==> src/rtl/dmem_arbiter.sv <==
// Two-port round-robin arbiter and access sequencer for the 64 x 16 data memory.
// Optional out-of-range guard enabled by defining DMEM_ADDR_CHK_EN.
module dmem_arbiter #(
    parameter int AW    = 16,
    parameter int DW    = 16,
    parameter int DEPTH = 64
) (
    input  logic          clk,
    input  logic          rst,
    input  logic          a_req,
    input  logic          a_we,
    input  logic [AW-1:0] a_addr,
    input  logic [DW-1:0] a_wdata,
    output logic          a_ack,
    output logic [DW-1:0] a_rdata,
    input  logic          b_req,
    input  logic          b_we,
    input  logic [AW-1:0] b_addr,
    input  logic [DW-1:0] b_wdata,
    output logic          b_ack,
    output logic [DW-1:0] b_rdata,
    output logic [AW-1:0] mem_addr,
    output logic [DW-1:0] mem_din,
    output logic          mem_wea,
    input  logic [DW-1:0] mem_dout,
    output logic          busy,
    output logic          err
);

    typedef enum logic [1:0] {
        IDLE,
        SETUP,
        ACCESS,
        RESP
    } state_t;

`ifdef DMEM_ADDR_CHK_EN
    localparam logic CHK_EN = 1'b1;
`else
    localparam logic CHK_EN = 1'b0;
`endif

    localparam logic [AW:0] DEPTH_W = DEPTH[AW:0];

    state_t        state_q, state_d;
    logic          last_b_q, last_b_d;   // 1 when port B holds the most recent grant
    logic          win_b_q, win_b_d;
    logic          we_q, we_d;
    logic          oor_q, oor_d;
    logic [AW-1:0] mem_addr_q, mem_addr_d;
    logic [DW-1:0] mem_din_q, mem_din_d;
    logic          mem_wea_q, mem_wea_d;
    logic          a_ack_q, a_ack_d;
    logic          b_ack_q, b_ack_d;
    logic [DW-1:0] a_rdata_q, a_rdata_d;
    logic [DW-1:0] b_rdata_q, b_rdata_d;
    logic          err_q, err_d;
    logic          busy_q, busy_d;

    logic          sel_b;
    logic          sel_we;
    logic [AW-1:0] sel_addr;
    logic [DW-1:0] sel_wdata;
    logic          sel_oor;
    logic [DW-1:0] rd_value;

    // Tie goes to whichever port did not win last time.
    assign sel_b     = b_req & (~a_req | ~last_b_q);
    assign sel_we    = sel_b ? b_we    : a_we;
    assign sel_addr  = sel_b ? b_addr  : a_addr;
    assign sel_wdata = sel_b ? b_wdata : a_wdata;
    assign sel_oor   = CHK_EN & ({1'b0, sel_addr} >= DEPTH_W);
    assign rd_value  = oor_q ? '0 : mem_dout;

    always_comb begin
        state_d    = state_q;
        last_b_d   = last_b_q;
        win_b_d    = win_b_q;
        we_d       = we_q;
        oor_d      = oor_q;
        mem_addr_d = mem_addr_q;
        mem_din_d  = mem_din_q;
        mem_wea_d  = 1'b0;
        a_ack_d    = 1'b0;
        b_ack_d    = 1'b0;
        a_rdata_d  = a_rdata_q;
        b_rdata_d  = b_rdata_q;
        err_d      = 1'b0;

        case (state_q)
            IDLE: begin
                if (a_req | b_req) begin
                    win_b_d    = sel_b;
                    we_d       = sel_we;
                    oor_d      = sel_oor;
                    mem_addr_d = sel_addr;
                    mem_din_d  = sel_wdata;
                    state_d    = SETUP;
                end
            end
            SETUP: begin
                // Address and data have settled for a full cycle; write strobe follows.
                mem_wea_d = we_q & ~oor_q;
                state_d   = ACCESS;
            end
            ACCESS: begin
                if (!we_q) begin
                    if (win_b_q) begin
                        b_rdata_d = rd_value;
                    end else begin
                        a_rdata_d = rd_value;
                    end
                end
                a_ack_d = ~win_b_q;
                b_ack_d = win_b_q;
                err_d   = oor_q;
                state_d = RESP;
            end
            RESP: begin
                last_b_d = win_b_q;
                state_d  = IDLE;
            end
            default: begin
                state_d = IDLE;
            end
        endcase

        busy_d = (state_d != IDLE);
    end

    always_ff @(posedge clk) begin
        if (rst) begin
            state_q    <= IDLE;
            last_b_q   <= 1'b1;
            win_b_q    <= 1'b0;
            we_q       <= 1'b0;
            oor_q      <= 1'b0;
            mem_addr_q <= '0;
            mem_din_q  <= '0;
            mem_wea_q  <= 1'b0;
            a_ack_q    <= 1'b0;
            b_ack_q    <= 1'b0;
            a_rdata_q  <= '0;
            b_rdata_q  <= '0;
            err_q      <= 1'b0;
            busy_q     <= 1'b0;
        end else begin
            state_q    <= state_d;
            last_b_q   <= last_b_d;
            win_b_q    <= win_b_d;
            we_q       <= we_d;
            oor_q      <= oor_d;
            mem_addr_q <= mem_addr_d;
            mem_din_q  <= mem_din_d;
            mem_wea_q  <= mem_wea_d;
            a_ack_q    <= a_ack_d;
            b_ack_q    <= b_ack_d;
            a_rdata_q  <= a_rdata_d;
            b_rdata_q  <= b_rdata_d;
            err_q      <= err_d;
            busy_q     <= busy_d;
        end
    end

    assign mem_addr = mem_addr_q;
    assign mem_din  = mem_din_q;
    assign mem_wea  = mem_wea_q;
    assign a_ack    = a_ack_q;
    assign b_ack    = b_ack_q;
    assign a_rdata  = a_rdata_q;
    assign b_rdata  = b_rdata_q;
    assign err      = err_q;
    assign busy     = busy_q;

endmodule

==> config.mk <==
export PLATFORM = asap7
export DESIGN_NAME = dmem_arbiter
export DESIGN_NICKNAME = d
export VERILOG_FILES = /design/src/rtl/dmem_arbiter.sv
export SDC_FILE = /design/constraint.sdc
export NUM_CORES = 1
export LEC_CHECK = 0
export BUFFER_PORTS_ARGS = -buffer_cell BUFx2_ASAP7_75t_R
export CAP_MARGIN = 20
export CORE_MARGIN = 1
export CORE_UTILIZATION = 50
export CORNER = BC
export CTS_CLUSTER_DIAMETER = 8
export DETAILED_ROUTE_END_ITERATION = 6
export MAX_ROUTING_LAYER = M5
export PLACE_DENSITY = 0.81
export SETUP_SLACK_MARGIN = 40.0
export SYNTH_ARGS = -nofsm -noshare
export SYNTH_HDL_FRONTEND = slang
export SYNTH_SLANG_ARGS = --single-unit
==> constraint.sdc <==
# times in ps, capacitances in fF
create_clock -name clk -period 210 [get_ports clk]
set_clock_uncertainty 15 [all_clocks]
set_input_delay 10.5 -clock clk [delete_from_list [all_inputs] [get_ports clk]]
set_output_delay 10.5 -clock clk [all_outputs]
set_load 1 [all_outputs]
==> impl_results.md, run 1 <==
- Post-synth top area share: 43.6%
- Achievable frequency: 5.70 GHz
- ANT nets after route: 0
- Critical path class: flip-flop to flip-flop
- Sequential Power Share: 40.4%
- Data required, critical path: 234 ps
- Top Metal Used: M5
- Synth warn: 1
- Worst-Margin Slew: 62.7 ps
- Register area share after synthesis: 43.6%
- Hold_sp: rst
- Largest area contributor in the netlist: DFFHQNx1
- Worst Setup Start Kind: flip-flop
- Reg clk slew, reported paths: 23 ps
- IO Pins: 155
- Starting Density: 51.1%
- DIE HEIGHT: 11.9 µm
- WL M2: 477 µm
- HPWL after DPL: 809 µm
- Area growth syn-to-layout: 60.5%
- Ys async rst share: 0%
- Worst-skew pair later-pin latency: 46 ps
- Yosys reg bits: 73
- Wire length on M4: 186 µm
- Violation count after the first detailed-route iteration: 86
- Antenna diode count: 0
- Fin crit period: 175 ps
- Synth unique cells: 21
- Pins Over Slew Limit: 0
- Cts bufs inserted: 9
- Worst Hold Class: input pin to flip-flop
- Syn Std Cell Area: 48.8 µm²
- Remaining DRCs: 0
- First-pass detailed-route iteration total: 4
- Vias/cell: 6.17
- Commonest cells in the netlist: INVx1, DFFHQNx1, NAND2x1, OA211x2, AO21x1
- Setup TNS: 0 ps
- Ys flop type: DFFHQNx1
- Critical Path AT: 199 ps
- Worst R2R Start: state_q[0]
- Pint: 1.28 mW
- Unrepaired setup endpoints after global routing: yes
- Nets: 838
- Critical path capture point type: flip-flop
- Comb pwr share: 41.5%
- Total number of vias: 5105
- Clock sinks: 73
- Total gr overflow: 0
- Power Total: 1.86 mW
- Row Count: 36
- Largest net degree at the start of global routing: 38
- Clk buf depth: 2
- Cells after Synth: 397
- Tot GR Track Use: 14.4%
- Synthesized area per cell: 0.123 µm²
- CP max FO: 8
- WL final: 1570 µm
- Gpl congestion: 0.586
- Drt wl/cell: 1.90 µm
- Largest cells by area after synthesis: DFFHQNx1, OA211x2, NAND2x1, INVx1, AO21x1
- Root Buffer: BUFx2
- Final Setup Violations: 0
- Register area: 21.3 µm²
- Clock power frac: 18.1%
- CTS tree: built
- Top-count cell post-synth: INVx1
- Fill cells: 362
- Die area: 141 µm²
- Switching share of power: 31.1%
- Port bufs: 153
- M3 wire length: 780 µm
- Pwr/cell area: 23700 mW/mm²
- Crit share post-route: 83.5%
- Leak: 50.2 nW
- Number of max-cap violations: 0
- First-pass GRT wire length: 1990 µm
- Hold Fails Final Rpt: 0
- Max-slew headroom: 80.4%
- Peak supply drop: 7340 µV
- CTS H-tree lvls: 3
- Vias in the first global route: 4608
- Area of the multi-input gates: 21.4 µm²
- Core footprint: 95.5 µm²
- Switching pwr: 0.578 mW
- Crit. Startpoint: state_q[0]
- Die width: 11.9 µm
- Status: finished clean
- Share of cells above drive strength 1: 66.4%
- Synthesized Nets: 483
## timing repair
action,4_1_cts,5_1_grt
resized for setup,5,23
endpoints found under the hold margin,71,30
gates cloned,2,9
pin swaps,12,9
setup buffers,9,3
setup endpoints to repair,60,58
hold buffers,127,59
## flip-flops by register name, indices dropped and copies added (netlist names), 2 cells and up
register,count
a_rdata,16
b_rdata,16
mem_addr,16
mem_din,16
state_q,2
## worst max-delay path, stage by stage, from the launching register on
cell      delay (ps)
DFFHQNx2          52
NAND2x1           17
AO21x2            25
BUFx3             25
AO21x1            14
OA211x2           18
## per-stage QoR
step,setup slack (ps),utilization [%],area (µm²),cells,hold slack [ps]
floorplan,32.8,-,49.0,397,6.58
global placement,21.3,63.2,60.4,604,11.8
detailed placement,17.6,63.2,60.4,604,12.4
CTS,37.4,75.6,72.2,757,-20.8
global route,32.6,82.1,78.4,828,0.312
finish,34.6,82.1,78.4,828,3.40
## layout make-up
type	instances	share of cell area [%]
Timing Repair Buffer	372	36.4
Multi-Input combinational cell	217	27.3
Sequential cell	73	27.2
Inverter	78	4.37
Tap cell	72	2.68
Clock buffer	14	1.82
Clock inverter	1	0.0930
Tie cell	1	0.0558
## path summary, 6_finish.rpt
path / endpoint / slack, ps / cells past startpoint
hold / removal: state_q[1] / 3 / 5
setup / recovery: mem_addr[1] / 35 / 5
setup reg to reg: mem_addr[1] / 35 / 5
hold reg to reg: b_rdata[14] / 42 / 2
## cell families after synthesis
family	share of synthesized area (%)
and+or+nand+nor	19.6
xor gates and xnor gates	0.328
other	0.0896
DFF	43.6
AOI/OAI and AO/OA	23.0
buffers and inverters	13.4
## metal layers
| metal | vias up | GRT usage [%] |
|---|---|---|
| M1 | 1980 | - |
| M2 | 2540 | 20.9 |
| M3 | 457 | 22.5 |
| M4 | 128 | 4.86 |
| M5 | 0 | 6.02 |
| M6 | 0 | - |
| M7 | - | - |
## power by group through the flow
stage | registers (mW) | logic [mW] | clock network, mW
2_1_floorplan | 0.758 | 0.470 | 0
3_5_place_dp | 0.769 | 0.577 | 0
5_1_grt | 0.753 | 0.799 | 0.351
3_3_place_gp | 0.768 | 0.571 | 0
6_report | 0.749 | 0.771 | 0.336
4_1_cts | 0.744 | 0.662 | 0.333
## layout by cell type (no fill, tap or decap), types with 2 or more instances in the layout
| cell | synthesis | routed |
|---|---|---|
| NAND2x1 | 67 | 63 |
| DFFHQNx2 | 0 | 2 |
| BUFx6f | 8 | 10 |
| BUFx2 | 16 | 351 |
| AO21x2 | 0 | 3 |
| NAND2x2 | 0 | 4 |
| BUFx3 | 2 | 17 |
| DFFHQNx1 | 73 | 71 |
| AO21x1 | 37 | 35 |
| OA21x2 | 2 | 3 |
| BUFx12 | 0 | 2 |
| BUFx12f | 1 | 2 |
| OR4x1 | 2 | 2 |
| AND2x2 | 33 | 33 |
| NOR2x1 | 2 | 2 |
| INVx1 | 77 | 77 |
| BUFx4f | 3 | 4 |
| OA211x2 | 66 | 66 |
| OR4x2 | 2 | 2 |
Note: power is estimated with default switching activity, not from simulation.
==> run 2: changes to the inputs <==
--- a/config.mk
+++ b/config.mk
@@ -8,12 +8,12 @@
 export BUFFER_PORTS_ARGS = -buffer_cell BUFx2_ASAP7_75t_R
 export CAP_MARGIN = 20
 export CORE_MARGIN = 1
-export CORE_UTILIZATION = 50
+export CORE_UTILIZATION = 45
 export CORNER = BC
 export CTS_CLUSTER_DIAMETER = 8
 export DETAILED_ROUTE_END_ITERATION = 6
 export MAX_ROUTING_LAYER = M5
-export PLACE_DENSITY = 0.81
+export PLACE_DENSITY = 0.77
 export SETUP_SLACK_MARGIN = 40.0
 export SYNTH_ARGS = -nofsm -noshare
 export SYNTH_HDL_FRONTEND = slang
==> constraint.sdc (replaced) <==
# times in ps, capacitances in fF
create_clock -name clk -period 148 [get_ports clk]
set_clock_uncertainty 15 [all_clocks]
set_input_delay 7.4 -clock clk [delete_from_list [all_inputs] [get_ports clk]]
set_output_delay 7.4 -clock clk [all_outputs]
set_load 1 [all_outputs]
==> run 2 against run 1 <==
Effect of this change: the run now ends with setup timing unresolved; first-iteration DRC count increased by 43%; clock power increased by 38%; global-route usage increased by 0.61 points; largest cell class unchanged; sequential power increased by 40%; flip-flop and latch count unchanged.
==> impl_results.md, run 2 (same netlist as run 1, synthesis figures left out) <==
- Status: complete, but fails checks
- Failing checks: setup timing
- Reg2Reg Setup Slack: -30 ps (-64 ps)
- Nets: 988 (+18%)
- Port bufs: 153 (unchanged)
- Critical path class: flip-flop to flip-flop
- Violation count after the first detailed-route iteration: 123 (+43%)
- Die width: 12.4 µm (+4.5%)
- Register-to-Register Path Depth: 5 (unchanged)
- Area of the multi-input gates: 21.6 µm² (+0.88%)
- Critical path capture point type: flip-flop
- CTS tree: built
- CP max FO: 14 (+6)
- Tot GR Track Use: 15.0% (+0.61 points)
- Starting Density: 45.9% (-5.2 points)
- Leak: 64.6 nW (+29%)
- Hold Fails Final Rpt: 0 (unchanged)
- First-pass GRT wire length: 2280 µm (+15%)
- First-pass detailed-route iteration total: 4 (unchanged)
- Vias/cell: 6.14 (-0.42%)
- Share of cells above drive strength 1: 72.7% (+6.3 points)
- Drt wl/cell: 2.05 µm (+8.4%)
- Reg clk slew, reported paths: 31 ps (+8 ps)
- Worst-skew pair later-pin latency: 49 ps (+3 ps)
- Remaining DRCs: 0 (unchanged)
- Final Setup Violations: 68 (+68)
- Slowest CP cell: DFFHQNx2
- Fin crit period: 178 ps (+2.23 ps)
- Fill cells: 322 (-11%)
- Hold Path Sink: win_b_q
- Vias in the first global route: 5113 (+11%)
- Power Total: 2.90 mW (+56%)
- Core footprint: 106 µm² (+11%)
- Most common cell after layout, fill and taps aside: BUFx2
- Pins Over Slew Limit: 0 (unchanged)
- Gpl congestion: 0.591 (+0.87%)
- DIE HEIGHT: 12.4 µm (+4.5%)
- Final worst slack: -29.6 ps (-64.2 ps)
- Largest net degree at the start of global routing: 39 (+2.6%)
- Max-slew headroom: 80.7% (+0.33 points)
- Die area: 154 µm² (+9.2%)
- Slowest stage delay, CP: 51 ps (about the same)
- Crit share post-route: 120% (+36 points)
- Setup TNS: -1665 ps (-1665 ps)
- Worst-Margin Slew: 61.7 ps (-1.04 ps)
- Worst Setup Start Kind: flip-flop
- Number of max-cap violations: 0 (unchanged)
- Pwr/cell area: 31600 mW/mm² (+33%)
- IO Pins: 155 (unchanged)
- Worst Hold Class: input pin to flip-flop
- Achievable frequency: 5.63 GHz (-1.3%)
- Unrepaired setup endpoints after global routing: yes
- Area growth syn-to-layout: 87.7%
- Most frequent cells in the layout: BUFx2, BUFx3, INVx1, DFFHQNx1, OA211x2
- WL final: 2020 µm (+29%)
- Total gr overflow: 0 (unchanged)
- Peak supply drop: 12700 µV (+73%)
- Hold-critical path depth: 5 (unchanged)
- Worst R2R Start: state_q[0]
- RR Endpoint: mem_addr[15]
- Data required, critical path: 174 ps (-60 ps)
- Register area: 21.3 µm² (about the same)
- CTS H-tree lvls: 3 (unchanged)
- Clock sinks: 73 (unchanged)
- Clk buf depth: 2 (unchanged)
- Total number of vias: 6035 (+18%)
- HPWL after DPL: 810 µm (+0.17%)
- Antenna diode count: 0 (unchanged)
- Core Util, Final: 86.2% (+4.1 points)
- ANT nets after route: 0 (unchanged)
- Critical Path AT: 203 ps (+4 ps)
- Row Count: 38 (+5.6%)
- Crit-path cells: NAND2x1 > AO21x2 > BUFx4f > AO21x1 > OA211x2
- Root Buffer: BUFx2
- Hold_sp: a_req
- Place WS: -23.8 ps (-41.4 ps)
- Cts bufs inserted: 9 (unchanged)
## run 2: changes by cell type in the layout (fill, tap and decap cells not counted), moves of 3 or more
cell,delta
BUFx2,+14
BUFx3,+135
BUFx4f,-3
BUFx6f,+4
INVx3,+4
NAND2x1,-7
NAND2x2,+7
## run 2: critical path: cells and delay by family (launching register included)
family	cells	cell delay [ps]
AO/OA/AOI/OAI	3	59
flip-flops	1	51
buffers and inverters	1	24
AND/OR/NAND/NOR	1	14
## run 2: final cells by class
class,count,share of cell area (%)
inverters,78,3.77
clock buffers,10,0.970
flip-flops and latches,73,23.2
multi-input cells,215,23.6
repair buffers,524,45.4
tie cells,1,0.0477
well taps,76,2.42
clock inverters,6,0.541
## run 2: timing repair
| item | 4_1_cts | 5_1_grt |
|---|---|---|
| setup buffers | 58 | 16 |
| pin swaps | 23 | 7 |
| hold buffers | 140 | 128 |
| endpoints found under the hold margin | 72 | 33 |
| setup endpoints to repair | 141 | 141 |
| gates resized for setup | 75 | 17 |
| gates cloned | 2 | 2 |
## run 2: power breakdown
group          internal [mW]  total, mW  switching (mW)
Clock                  0.155      0.462           0.307
Combinational          0.828       1.39           0.558
Sequential             0.961       1.05          0.0875
## run 2: worst max-delay path by stage
stage,depth (start not counted),slack (ps),startpoint,to
after floorplan,5,-29,state_q[0],a_rdata[10]
after global placement,5,-23,state_q[1],mem_addr[3]
after detailed placement,5,-24,state_q[1],mem_addr[3]
after CTS,5,-21,state_q[1],mem_din[12]
after global routing,5,-33,state_q[0],mem_addr[15]
final,5,-30,state_q[0],mem_addr[15]
## run 2: metrics by stage
step                std cells  instance area (µm²)  hold WS, ps
finish                    983                 91.7         3.99
CTS                       837                 79.9        -26.1
detailed placement        621                 62.0         8.30
global route              983                 91.7         1.08
floorplan                 397                 49.3         3.11
global placement          621                 62.0         8.41
## run 2: per-layer routing
metal | vias up | GRT usage (%) | wire length, µm
M2 | 3053 | 21.7 | 582
M5 | 0 | 4.65 | 141
M4 | 138 | 4.95 | 229
M1 | 2277 | - | -
M7 | - | - | 0
M6 | 0 | - | 0
M3 | 567 | 24.8 | 1070
